==> src/rtl/f_decoder_func_if.sv <==
// Signal bundle for the registered decoder-based Boolean function block.
// The master drives the select inputs and enable; the slave returns the registered decode and o.
interface f_decoder_func_if;
   logic        en;
   logic        a;
   logic        b;
   logic        c;
   logic        d;
   logic [15:0] dec;
   logic        o;

   modport master (
      output en, a, b, c, d,
      input  dec, o
   );

   modport slave (
      input  en, a, b, c, d,
      output dec, o
   );
endinterface

==> src/rtl/f_decoder_func.sv <==
// Registered four-input Boolean function: a 4-to-16 one-hot decoder whose lines are
// OR-ed through a static minterm mask. Both the decode and the function value register every edge.
module f_decoder_func #(
   parameter logic [15:0] MINTERMS = 16'h6996
) (
   input logic            clk,
   input logic            rst_n,
   f_decoder_func_if.slave bus
);

   logic [3:0]  idx;
   logic [15:0] dec_d, dec_q;
   logic        o_d, o_q;

   always_comb begin
      idx   = {bus.a, bus.b, bus.c, bus.d};
      dec_d = '0;
      for (int i = 0; i < 16; i++) begin
         dec_d[i] = bus.en & (idx == 4'(i));
      end
      // Function is formed by OR-ing the masked decode lines, not by muxing the mask.
      o_d = |(dec_d & MINTERMS);
   end

   always_ff @(posedge clk or negedge rst_n) begin
      if (!rst_n) begin
         dec_q <= '0;
         o_q   <= 1'b0;
      end else begin
         dec_q <= dec_d;
         o_q   <= o_d;
      end
   end

   assign bus.dec = dec_q;
   assign bus.o   = o_q;

endmodule

==> src/flat_wrapper.sv <==
// flat-port wrapper written by rule: the top's interface ports become plain ports
module f_decoder_func_flat 
#(
   parameter logic [15:0] MINTERMS = 16'h6996
)
  (clk, rst_n, bus_en, bus_a, bus_b, bus_c, bus_d, bus_dec, bus_o);
  f_decoder_func_if bus_i ();
  input logic clk;
  input logic rst_n;
  input wire logic [$bits(bus_i.en)-1:0] bus_en;
  input wire logic [$bits(bus_i.a)-1:0] bus_a;
  input wire logic [$bits(bus_i.b)-1:0] bus_b;
  input wire logic [$bits(bus_i.c)-1:0] bus_c;
  input wire logic [$bits(bus_i.d)-1:0] bus_d;
  output wire logic [$bits(bus_i.dec)-1:0] bus_dec;
  output wire logic [$bits(bus_i.o)-1:0] bus_o;
  assign bus_i.en = bus_en;
  assign bus_i.a = bus_a;
  assign bus_i.b = bus_b;
  assign bus_i.c = bus_c;
  assign bus_i.d = bus_d;
  assign bus_dec = bus_i.dec;
  assign bus_o = bus_i.o;
  f_decoder_func #(.MINTERMS(MINTERMS)) u_core (.clk(clk), .rst_n(rst_n), .bus(bus_i));
endmodule
==> config.mk <==
export PLATFORM = ihp-sg13g2
export DESIGN_NAME = f_decoder_func_flat
export DESIGN_NICKNAME = d
export VERILOG_FILES = /design/src/rtl/f_decoder_func_if.sv /design/src/rtl/f_decoder_func.sv /design/src/flat_wrapper.sv
export SDC_FILE = /design/constraint.sdc
export NUM_CORES = 1
export LEC_CHECK = 0
export ABC_CLOCK_PERIOD_IN_PS = 2150
export BUFFER_PORTS_ARGS = -buffer_cell sg13g2_buf_4
export CORE_MARGIN = 35
export CORE_UTILIZATION = 25
export DETAILED_ROUTE_END_ITERATION = 12
export PLACE_DENSITY = 0.53
export SYNTH_ARGS = -nofsm -noshare
export SYNTH_HDL_FRONTEND = slang
export SYNTH_SLANG_ARGS = --single-unit
==> constraint.sdc <==
create_clock -name clk -period 2.15 [get_ports clk]
set_clock_uncertainty 0.2 [all_clocks]
set_input_delay 0.43 -clock clk [delete_from_list [all_inputs] [get_ports clk]]
set_output_delay 0.43 -clock clk [all_outputs]
set_load 0.02 [all_outputs]
== Word-level counts from Yosys, hierarchy flattened ==
Index checks and enable logic that the tools add are counted.

* Flip-flop bits (word level): 17
* Bits of input ports: 7
* Word-level logic and storage cells: 35
* ROM bits: 0
* Latch bits: 0
* Bits in writable memories: 0
* Output and inout port bits: 17
* Memories kept: 0

* Add/subtract/negate cells: 0
* Bitwise logic cells: 16
* Magnitude comparators: 0
* Muxes and demuxes: 0
* Divide/modulo/power cells: 0
* $mul: 0
* Reduce and logical (&&, ||, !) cells: 2
* Equal/unequal tests: 15
* Shift-type cells: 0

{| class="wikitable"
|+ Operators with widths
! operator !! number
|-
| 4-bit == test (second input constant) || 8
|-
| 1-bit AND || 16
|-
| 4-bit by 3-bit == test with 1-bit output (second input constant) || 4
|-
| 4-bit by 2-bit == test with 1-bit output (second input constant) || 2
|-
| 8-bit OR reduction || 1
|-
| 4-bit by 1-bit == test with 1-bit output (second input constant) || 1
|-
| 4-bit zero test || 1
|}

== Depth between registers and ports, before layout ==
Gate-level depths: netlist (run 1).

* Depth in word-level cells: 3
* Depth in mapped cells: 4
* Depth with buffers taken out: 3

== Worst setup path after synthesis (run 1) ==
Ideal clock, no wire load.

* Path kind: input -> register
* Start: input bus_a
* End: register u_core.o_q (netlist: u_core.bus.o)
* Path buffers: 1
* Data required time: 1.834 ns
* Data arrival time: 0.781 ns
* Setup slack: 1.053 ns
* Stages: 4
* Cells stage by stage: buf_8 -> xor2_1 -> xnor2_1 -> and2_1

* Longest elaborated chain between the ends: 3

{| class="wikitable"
|+ RTL lines
! item !! RTL line !! source
|-
| from (decl) || flat_wrapper.sv:11 || <nowiki>input wire logic [$bits(bus_i.a)-1:0] bus_a;</nowiki>
|-
| 4-bit by 1-bit == test with 1-bit output (tied with other cells) || f_decoder_func.sv:19 || <nowiki>dec_d[i] = bus.en & (idx == 4'(i));</nowiki>
|-
| 1-bit AND || f_decoder_func.sv:19 ||
|-
| 8-bit OR reduction (*) || f_decoder_func.sv:22 || <nowiki>o_d = |(dec_d & MINTERMS);</nowiki>
|-
| named net u_core.o_d || f_decoder_func.sv:13 || <nowiki>logic o_d, o_q;</nowiki>
|-
| to (signal assigned) || f_decoder_func.sv:28 || <nowiki>o_q <= 1'b0;</nowiki>
|-
| to (signal assigned) || f_decoder_func.sv:31 || <nowiki>o_q <= o_d;</nowiki>
|-
| to (decl) || f_decoder_func.sv:13 ||
|}

The timed path passes the listed nets; every way through them passes the cells marked *.

== Worst setup path after layout (run 1) ==
* Start: register u_core.dec_q[4] (netlist: u_core.bus.dec[4])
* End: output bus_dec[4]

{| class="wikitable"
|+ RTL lines
! item !! RTL line !! source
|-
| from (decl) || f_decoder_func.sv:12 || <nowiki>logic [15:0] dec_d, dec_q;</nowiki>
|-
| from (signal assigned) || f_decoder_func.sv:27 || <nowiki>dec_q <= '0;</nowiki>
|-
| from (signal assigned) || f_decoder_func.sv:30 || <nowiki>dec_q <= dec_d;</nowiki>
|-
| to (decl) || flat_wrapper.sv:15 || <nowiki>output wire logic [$bits(bus_i.dec)-1:0] bus_dec;</nowiki>
|}

No word-level cell between the ends.

==> summary.md, run 1 <==
| Metric | Value |
|---|---|
| Worst-path clk slew | `0.05 ns` |
| Dpl hpwl | `a little over 2000 um` |
| Setup crit start kind | `flop` |
| Synth top area share | `73.1%` |
| WS Path Type | `reg -> out` |
| Critical Path AT | `0.47 ns` |
| Tapcell count | `0` |
| Worst hold slack | `0.198 ns` |
| Post-route ant nets | `0` |
| Final Hold Vio Count | `0` |
| Buf/Inv on CP | `1` |
| Crit Path Max Fanout | `1` |
| Diodes inserted | `0` |
| Post-layout util | `35.5%` |
| Cell chain of the critical path | `buf_4` |
| Slew at the pin closest to its max-slew limit | `0.184 ns` |
| Pre-antenna DRT Iters | `3` |
| CTS Hold Bufs | `0` |
| Hold Path Class | `in -> reg` |
| Total leakage power | `184 nW` |
| PortBufs | `23` |
| Post-Synthesis Cells | `49` |
| TNS Setup | `0 ns` |
| Core Box Area | `4320 sq um` |
| Max_cap viols | `0` |
| Critical path endpoint | `bus_dec[4]` |
| Crit path from | `u_core.bus.dec[4]` |
| Fillers | `between 200 and 300` |
| Die height | `138 um` |
| Vias per inst | `5.38` |
| DR WL/cell | `approximately 29 um` |
| CTS tree | `built` |
| Fmax | `906 MHz` |
| Longest Clk Path Bufs | `2` |
| Levels on crit path | `1` |
| Vias in the first global route | `between 400 and 500` |
| Largest net degree at the start of global routing | `9` |
| VDD IR max | `0.542 mV` |
| Final setup fails | `0` |
| Total GRT Usage | `roughly 1.8%` |
| Max-slew violations | `0` |
| Dominant cells by area after synthesis | `dfrbpq_1 (73%), nor3_1 (6.4%), nor2_1 (3.8%)` |
| Yosys top cell by area | `dfrbpq_1` |
| RSZ-0062 raised after global routing | `no` |
| Crit end category | `output pin` |
| Largest delay share family, worst path | `flip-flops` |
| H-tree levels | `2` |
| Root Buffer | `buf_2` |
| Slowest-stage cell, CP | `dfrbpq_1` |
| Routed Wire Length | `between 2000 and 2500 um` |
| Syn Nets | `56` |
| Via count | `441` |
| Relative slew slack | `92.7%` |
| Synthesized cell area | `1140 sq um` |
| Tmin final | `between 1 and 1.5 ns` |
| Initial antenna violation count | `0` |
| Initial core utilization | `26.4%` |
| Post-cts repair resize count | `0` |
| DRC Markers | `0` |
| Routability-driven placement congestion ratio | `0.509` |
| Die W | `138 um` |
| Storage cell area | `~830 sq um` |
| First-pass GRT wire length | `3500 um` |
| Fin nets | `88` |
| I/O pin count | `24` |
| Area of the multi-input gates | `274 sq um` |
| Synth Area per Inst | `23.3 sq um` |
| Status | `finished clean` |
| Share of layout cells above drive strength 1 | `between 30% and 40%` |
| Clock Sinks | `17` |
| PD cells | `386 nW/um^2` |
| Synthesis-to-finish area growth | `34.4%` |
| Max-fanout violation count | `0` |
| Register area share after synthesis | `73.1%` |
| DRT iter0 DRCs | `3` |
| Global route overflow | `0` |
| Synthesis Warnings | `1` |
| Number of CTS-inserted buffers | `5` |
| Postcts setup bufs | `0` |
| Worst endpoint required time | `1.52 ns` |
| Crit share post-route | `51.4%` |
| Site Rows | `17` |
| Die footprint | `18900 sq um` |
| Yosys cell types | `13` |
| Worst stage delay on the critical path | `around 0.19 ns` |
| Flops & latches, synth | `17` |
metrics by stage:
step	cells	setup WS, ns	cell area [sq um]	power, mW
finish	82	1.05	1530	0.591
CTS	82	1.03	1530	0.597
floorplan	49	1.05	1140	0.461
detailed placement	74	0.862	1470	0.483
global placement	74	0.869	1470	0.483
global route	82	1.00	1530	0.611
metal layers:
layer	global-route usage, %	wire, um
Metal2	3.76	1120
Metal3	3.52	1250
Metal4	0	0
Metal5	0	0
placed cells by master (no fill, tap or decap):
| master | count |
|---|---|
| inv_1 | 3 |
| buf_2 | 5 |
| xor2_1 | 1 |
| nand3_1 | 2 |
| nand2b_1 | 3 |
| dfrbpq_1 | 17 |
| nor2_1 | 6 |
| nor3_1 | 8 |
| xnor2_1 | 2 |
| nor2b_1 | 1 |
| buf_1 | 4 |
| and2_1 | 1 |
| buf_4 | 23 |
| nand2_1 | 4 |
| nor4_1 | 2 |
power by group:
| group | internal [mW] | switching [mW] |
|---|---|---|
| registers | 0.434 | 0.00124 |
| logic | 0.0188 | 0.0216 |
| clock network | 0.0502 | 0.0647 |
| total | 0.503 | 0.0876 |
state kept, by name (all words and copies together), names as in the netlist:
signal          count
u_core.bus.o        1
u_core.bus.dec     16
how the worst min path moves through the flow:
stage	depth (start not counted)	startpoint	endpoint
floorplan	1	bus_d	u_core.bus.dec[10]
global placement	2	bus_b	u_core.bus.dec[10]
finish	2	bus_b	u_core.bus.dec[10]
CTS	2	bus_b	u_core.bus.dec[10]
detailed placement	2	bus_b	u_core.bus.dec[10]
global route	2	bus_b	u_core.bus.dec[10]
cell usage after synthesis:
library cell	n
dfrbpq_1	17
nor3_1	8
nor2_1	6
nand2_1	4
nand2b_1	3
nand3_1	2
nor4_1	2
xnor2_1	2
and2_1	1
buf_2	1
buf_8	1
nor2b_1	1
xor2_1	1
cell type report:
class | instances | share of cell area [%]
Sequential cell | 17 | 54.4
Clock inverter | 3 | 1.07
Timing Repair Buffer | 27 | 23.7
Clock buffer | 5 | 2.96
Multi-Input combinational cell | 30 | 17.9
kinds of logic after synthesis:
logic type / after synthesis / share of synthesized area (%)
xor+xnor: 3 / 3.82
flops: 17 / 73.1
simple gates: 27 / 20.2
buf+inv: 2 / 2.87
(Power assumes the default switching activity.)
==> inputs of run 2 (changes only) <==
- ABC_CLOCK_PERIOD_IN_PS: 2150 -> 1090
- clock period: 2.15 -> 1.09 ns (I/O delays scaled with it)
==> summary.md, run 2 (synthesis gave the netlist of run 1 again) <==
| Metric | Value |
|---|---|
| Status | `finished clean` |
| WS Path Type | `in -> reg` |
| Max-fanout violation count | `0 (unchanged)` |
| Tapcell count | `0 (unchanged)` |
| Relative slew slack | `93.7% (+1.0 points)` |
| RSZ-0062 raised after global routing | `no` |
| Clock Sinks | `17 (unchanged)` |
| Die footprint | `18900 sq um (unchanged)` |
| CTS tree | `built` |
| Most common cell after layout, fill and taps aside | `buf_4` |
| Site Rows | `17 (unchanged)` |
| PD cells | `741 nW/um^2 (+92%)` |
| Die height | `138 um (unchanged)` |
| Storage cell area | `833 sq um (unchanged)` |
| Total leakage power | `180 nW (-2.1%)` |
| Global route overflow | `0 (unchanged)` |
| Cell chain of the critical path | `buf_4 -> dlygate4sd3_1 -> nor4_1` |
| Root Buffer | `buf_2` |
| I/O pin count | `24 (unchanged)` |
| Fin nets | `92 (+4.5%)` |
| Largest delay share family, worst path | `buffers and inverters` |
| Routed Wire Length | `2540 um (+7.2%)` |
| Initial antenna violation count | `0 (unchanged)` |
| DRC Markers | `0 (unchanged)` |
| Tmin final | `between 1 and 1.5 ns` |
| Vias in the first global route | `499 (+0.60%)` |
| Worst stage delay on the critical path | `0.42 ns (+0.23 ns)` |
| Area of the multi-input gates | `274 sq um (unchanged)` |
| Levels on crit path | `3 (+2)` |
| Critical path endpoint | `u_core.bus.dec[0]` |
| Worst endpoint required time | `0.94 ns (-0.58 ns)` |
| Critical Path AT | `0.85 ns (+0.38 ns)` |
| Crit end category | `flop` |
| Routed length on Metal3 | `1230 um (-1.6%)` |
| Highest routed layer | `Metal3` |
| Most frequent cells in the layout | `buf_4 (23), dfrbpq_1 (17), nor3_1 (8)` |
| Postcts setup bufs | `0 (unchanged)` |
| Crit Path Max Fanout | `5 (+4)` |
| Final Hold Vio Count | `0 (unchanged)` |
| Max-slew violations | `0 (unchanged)` |
| Core Box Area | `4320 sq um (unchanged)` |
| Via count | `445 (+0.91%)` |
| Routed wl Metal4 | `0 um (unchanged)` |
| Largest net degree at the start of global routing | `9 (unchanged)` |
| Finished layout cell area | `1600 sq um (+4.4%)` |
| Total GRT Usage | `1.91% (+0.097 points)` |
| DR WL/cell | `29.5 um (+2.2%)` |
| Slowest-stage cell, CP | `dlygate4sd3_1` |
| PortBufs | `23 (unchanged)` |
| H-tree levels | `2 (unchanged)` |
| Hold Path Class | `in -> reg` |
| Pre-antenna DRT Iters | `1 (-2)` |
| Die W | `138 um (unchanged)` |
| Fillers | `274 (+0.74%)` |
| Longest Clk Path Bufs | `2 (unchanged)` |
| Placed cell area | `1470 sq um (+0.12%)` |
| Routed Metal2 length | `1310 um (+17%)` |
| Diodes inserted | `0 (unchanged)` |
| Worst-path clk slew | `0.05 ns (about the same)` |
| Crit path from | `bus_d` |
| Setup crit start kind | `primary input` |
| Post-cts repair resize count | `0 (unchanged)` |
| Number of CTS-inserted buffers | `5 (unchanged)` |
| Slew at the pin closest to its max-slew limit | `0.157 ns (-0.0263 ns)` |
| Dpl hpwl | `2010 um (-1.0%)` |
| Share of layout cells above drive strength 1 | `33.7% (-0.43 points)` |
| Routability-driven placement congestion ratio | `0.507 (-0.45%)` |
| Max_cap viols | `0 (unchanged)` |
| Crit share post-route | `91.8%` |
| Fmax | `999 MHz` |
| VDD IR max | `2.46 mV (+350%)` |
| Synthesis-to-finish area growth | `40.3%` |
| Post-route ant nets | `0 (unchanged)` |
| Final setup fails | `0 (unchanged)` |
| Vias per inst | `5.17 (-3.8%)` |
| DRT iter0 DRCs | `0 (-3)` |
| Max reg flops | `16 (unchanged)` |
| Buf/Inv on CP | `2 (+1)` |
| First-pass GRT wire length | `3670 um (+4.9%)` |
| TNS Setup | `0 ns (unchanged)` |
| Initial core utilization | `26.4% (unchanged)` |
[run 2: cell count changes in the layout (fill, tap and decap cells not counted), sizes merged]
cell         previous run  this run
dlygate4sd3             0         4
[run 2: how the worst min path moves through the flow]
| stage | end | slack, ns | startpoint | cells after the start |
|---|---|---|---|---|
| after global routing | u_core.bus.dec[9] | -0.000007 | rst_n | 1 |
| after floorplan | u_core.bus.dec[10] | 0.08 | bus_d | 1 |
| after global placement | u_core.bus.dec[8] | 0.19 | bus_d | 2 |
| after CTS | u_core.bus.dec[7] | 0.008 | bus_en | 3 |
| final | u_core.bus.dec[7] | 0.01 | bus_c | 3 |
| after detailed placement | u_core.bus.dec[10] | 0.19 | bus_d | 2 |
[run 2: stage by stage]
step | hold slack [ns] | power (mW) | instances | setup slack, ns | util (%)
global route | -0.00000694 | 1.22 | 86 | 0.0940 | 37.0
detailed placement | 0.192 | 0.955 | 74 | 0.148 | 34.1
CTS | 0.00775 | 1.19 | 85 | 0.0943 | 36.6
floorplan | 0.0767 | 0.908 | 49 | 0.205 | -
global placement | 0.187 | 0.954 | 74 | 0.137 | 34.1
finish | 0.0145 | 1.18 | 86 | 0.0889 | 37.0
[run 2: worst min-delay path: stages]
cell and delay (ns):
buf_4 0.07, nand3_1 0.05, nor2_1 0.03
[run 2: routing by layer]
layer   vias to the layer above  track usage, %
Metal3                        0            3.46
Metal2                      198            4.26
Metal5                        -               0
Metal4                        0               0
Metal1                      247               -
[run 2: repair_timing]
| item | 4_1_cts | 5_1_grt |
|---|---|---|
| hold endpoints to repair | 5 | 1 |
| hold buffers | 3 | 1 |
| setup endpoints to repair | 0 | 0 |
[run 2: layout make-up]
type,instances,area share (%)
clock buffers,5,2.84
clock inverters,3,1.02
multi-input cells,30,17.1
flip-flops and latches,17,52.1
repair buffers,31,26.9
[run 2: power by group]
| part | internal (mW) | switching (mW) |
|---|---|---|
| clock | 0.0991 | 0.137 |
| sequential | 0.856 | 0.00266 |
| combinational | 0.0452 | 0.0449 |
| total | 1.00 | 0.185 |
==> inputs of run 3 (changes only) <==
- CORE_AREA: default -> 35 35 98 101
- CORE_MARGIN: 35 -> default
- CORE_UTILIZATION: 25 -> default
- DIE_AREA: default -> 0 0 133 136
- PLACE_DENSITY: 0.53 -> 0.59
==> summary.md, run 3 (synthesis gave the netlist of run 1 again) <==
| Metric | Value |
|---|---|
| Status | `finished clean` |
| Max_cap viols | `0 (unchanged)` |
| Relative slew slack | `94.1% (+0.37 points)` |
| Clock power share | `19.6% (-0.3 points)` |
| Via count | `466 (+4.7%)` |
| Root Buffer | `buf_2` |
| Global route overflow | `0 (unchanged)` |
| Slowest-stage cell, CP | `dlygate4sd3_1` |
| Most frequent cells in the layout | `buf_4 (23), dfrbpq_1 (17), nor3_1 (8)` |
| Synthesis-to-finish area growth | `43.9%` |
| CTS tree | `built` |
| Final setup fails | `0 (unchanged)` |
| Finished layout cell area | `1640 sq um (+2.6%)` |
| PD cells | `724 nW/um^2 (-2.4%)` |
| Core Box Area | `3800 sq um (-12%)` |
| Post-cts repair resize count | `0 (unchanged)` |
| Die height | `136 um (-1.1%)` |
| Routed wl Metal4 | `8 um (+8 um)` |
| Setup crit start kind | `primary input` |
| DRT iter0 DRCs | `16 (+16)` |
| Hold Path Class | `in -> reg` |
| Levels on crit path | `3 (unchanged)` |
| Max-fanout violation count | `0 (unchanged)` |
| Site Rows | `16 (-1)` |
| Post-layout util | `43.1% (+6.1 points)` |
| Switching share of power | `15.3% (-0.24 points)` |
| Cell chain of the critical path | `buf_4 -> dlygate4sd3_1 -> nor4_1` |
| Worst stage delay on the critical path | `0.39 ns (-0.03 ns)` |
| TNS Setup | `0 ns (unchanged)` |
| Total GRT Usage | `1.91% (about the same)` |
| RSZ-0062 raised after global routing | `no` |
| NetSw | `182 uW (-1.4%)` |
| Pre-antenna DRT Iters | `4 (+3)` |
| Routed length on Metal3 | `1360 um (+11%)` |
| Number of CTS-inserted buffers | `5 (unchanged)` |
| Routed Wire Length | `2470 um (-3.0%)` |
| Die footprint | `18100 sq um (-4.3%)` |
| Most common cell after layout, fill and taps aside | `buf_4` |
| Largest delay share family, worst path | `buffers and inverters` |
| PortBufs | `23 (unchanged)` |
| Combinational share of power | `8.0% (+0.4 points)` |
| Share of layout cells above drive strength 1 | `33.7% (about the same)` |
| Crit Path Max Fanout | `8 (+3)` |
| Final Hold Vio Count | `0 (unchanged)` |
| Longest Clk Path Bufs | `2 (unchanged)` |
| Buf/Inv on CP | `2 (unchanged)` |
| Tapcell count | `0 (unchanged)` |
| Max-slew violations | `0 (unchanged)` |
| First-pass GRT wire length | `3450 um (-6.1%)` |
| Post-route ant nets | `0 (unchanged)` |
| I/O pin count | `24 (unchanged)` |
| Worst endpoint required time | `0.92 ns (-0.02 ns)` |
| Critical path endpoint | `u_core.bus.dec[0]` |
| H-tree levels | `2 (unchanged)` |
| Initial antenna violation count | `0 (unchanged)` |
| Clock Sinks | `17 (unchanged)` |
| Final std cells w/o fill | `89 (+3.5%)` |
| Dpl hpwl | `1950 um (-3.1%)` |
| Vias per inst | `5.24 (+1.2%)` |
| Diodes inserted | `0 (unchanged)` |
| Crit path from | `bus_d` |
| Vias in the first global route | `502 (+0.60%)` |
| Placed cell area | `1480 sq um (+0.62%)` |
| Crit share post-route | `93.9% (+2.0 points)` |
| Slew at the pin closest to its max-slew limit | `0.148 ns (-0.00931 ns)` |
| DR WL/cell | `27.7 um (-6.2%)` |
| Largest net degree at the start of global routing | `9 (unchanged)` |
| Total placed cells including tap cells | `75 (+1.4%)` |
| WS Path Type | `in -> reg` |
| Tmin final | `1.02 ns (+0.0222 ns)` |
| Worst-path clk slew | `0.05 ns (about the same)` |
| Total leakage power | `145 nW (-19%)` |
| Critical Path AT | `0.85 ns (about the same)` |
| Crit end category | `flop` |
| Initial core utilization | `30.0% (+3.6 points)` |
| Fin nets | `95 (+3.3%)` |
| Die W | `133 um (-3.3%)` |
| Max reg flops | `16 (unchanged)` |
| Routability-driven placement congestion ratio | `0.503 (-0.79%)` |
| Register share of total power | `72.3% (-0.2 points)` |
| Routed Metal2 length | `1100 um (-16%)` |
| Int Power | `1.00 mW (+0.47%)` |
| Worst hold slack | `0.0232 ns (+0.00871 ns)` |
| DRC Markers | `0 (unchanged)` |
| Fmax | `977 MHz (-2.2%)` |
| VDD IR max | `4.35 mV (+77%)` |
-- run 3: changes by cell type in the layout (fill, tap and decap cells not counted), sizes merged --
cell,before,now
dlygate4sd3,4,6
buf,32,33
-- run 3: power by group through the flow --
stage | Clock (mW) | Sequential [mW] | Combinational [mW]
2_1_floorplan | 0 | 0.880 | 0.0287
3_3_place_gp | 0 | 0.872 | 0.0830
3_5_place_dp | 0 | 0.872 | 0.0847
4_1_cts | 0.243 | 0.858 | 0.0932
5_1_grt | 0.269 | 0.857 | 0.104
6_report | 0.233 | 0.858 | 0.0955
-- run 3: timing repair --
item	CTS	global route
setup buffers	0	0
hold endpoints to repair	2	2
hold buffers	4	2
-- run 3: worst min path at each step --
stage | startpoint | endpoint | slack, ns | cells past startpoint
detailed placement | bus_en | u_core.bus.o | 0.19 | 2
floorplan | bus_d | u_core.bus.dec[10] | 0.08 | 1
global route | bus_b | u_core.bus.dec[13] | 0.007 | 3
global placement | bus_d | u_core.bus.dec[8] | 0.19 | 2
CTS | rst_n | u_core.bus.dec[3] | 0.006 | 1
finish | bus_en | u_core.bus.dec[14] | 0.02 | 3
-- run 3: final cells by class --
type                    instances  area (sq um)
fillers                       238          2160
flip-flops and latches         17           833
repair buffers                 34           472
multi-input cells              30           274
clock buffers                   5          45.4
clock inverters                 3          16.3
-- run 3: metal layers --
metal,vias up,share of wire (%),GRT usage [%]
Metal3,2,55,3.79
Metal5,-,0,0
Metal1,255,-,-
Metal4,0,0.32,0
Metal2,209,45,3.85
-- run 3: tightest hold or removal path, stage by stage --
cell and delay (ns):
buf_4 0.07, nand3_1 0.06, nor2_1 0.03
-- run 3: stage by stage --
stage / total power [mW] / setup slack [ns]
3_5_place_dp: 0.956 / 0.123
3_3_place_gp: 0.955 / 0.146
5_1_grt: 1.23 / 0.0746
6_report: 1.19 / 0.0667
4_1_cts: 1.19 / 0.120
2_1_floorplan: 0.908 / 0.205
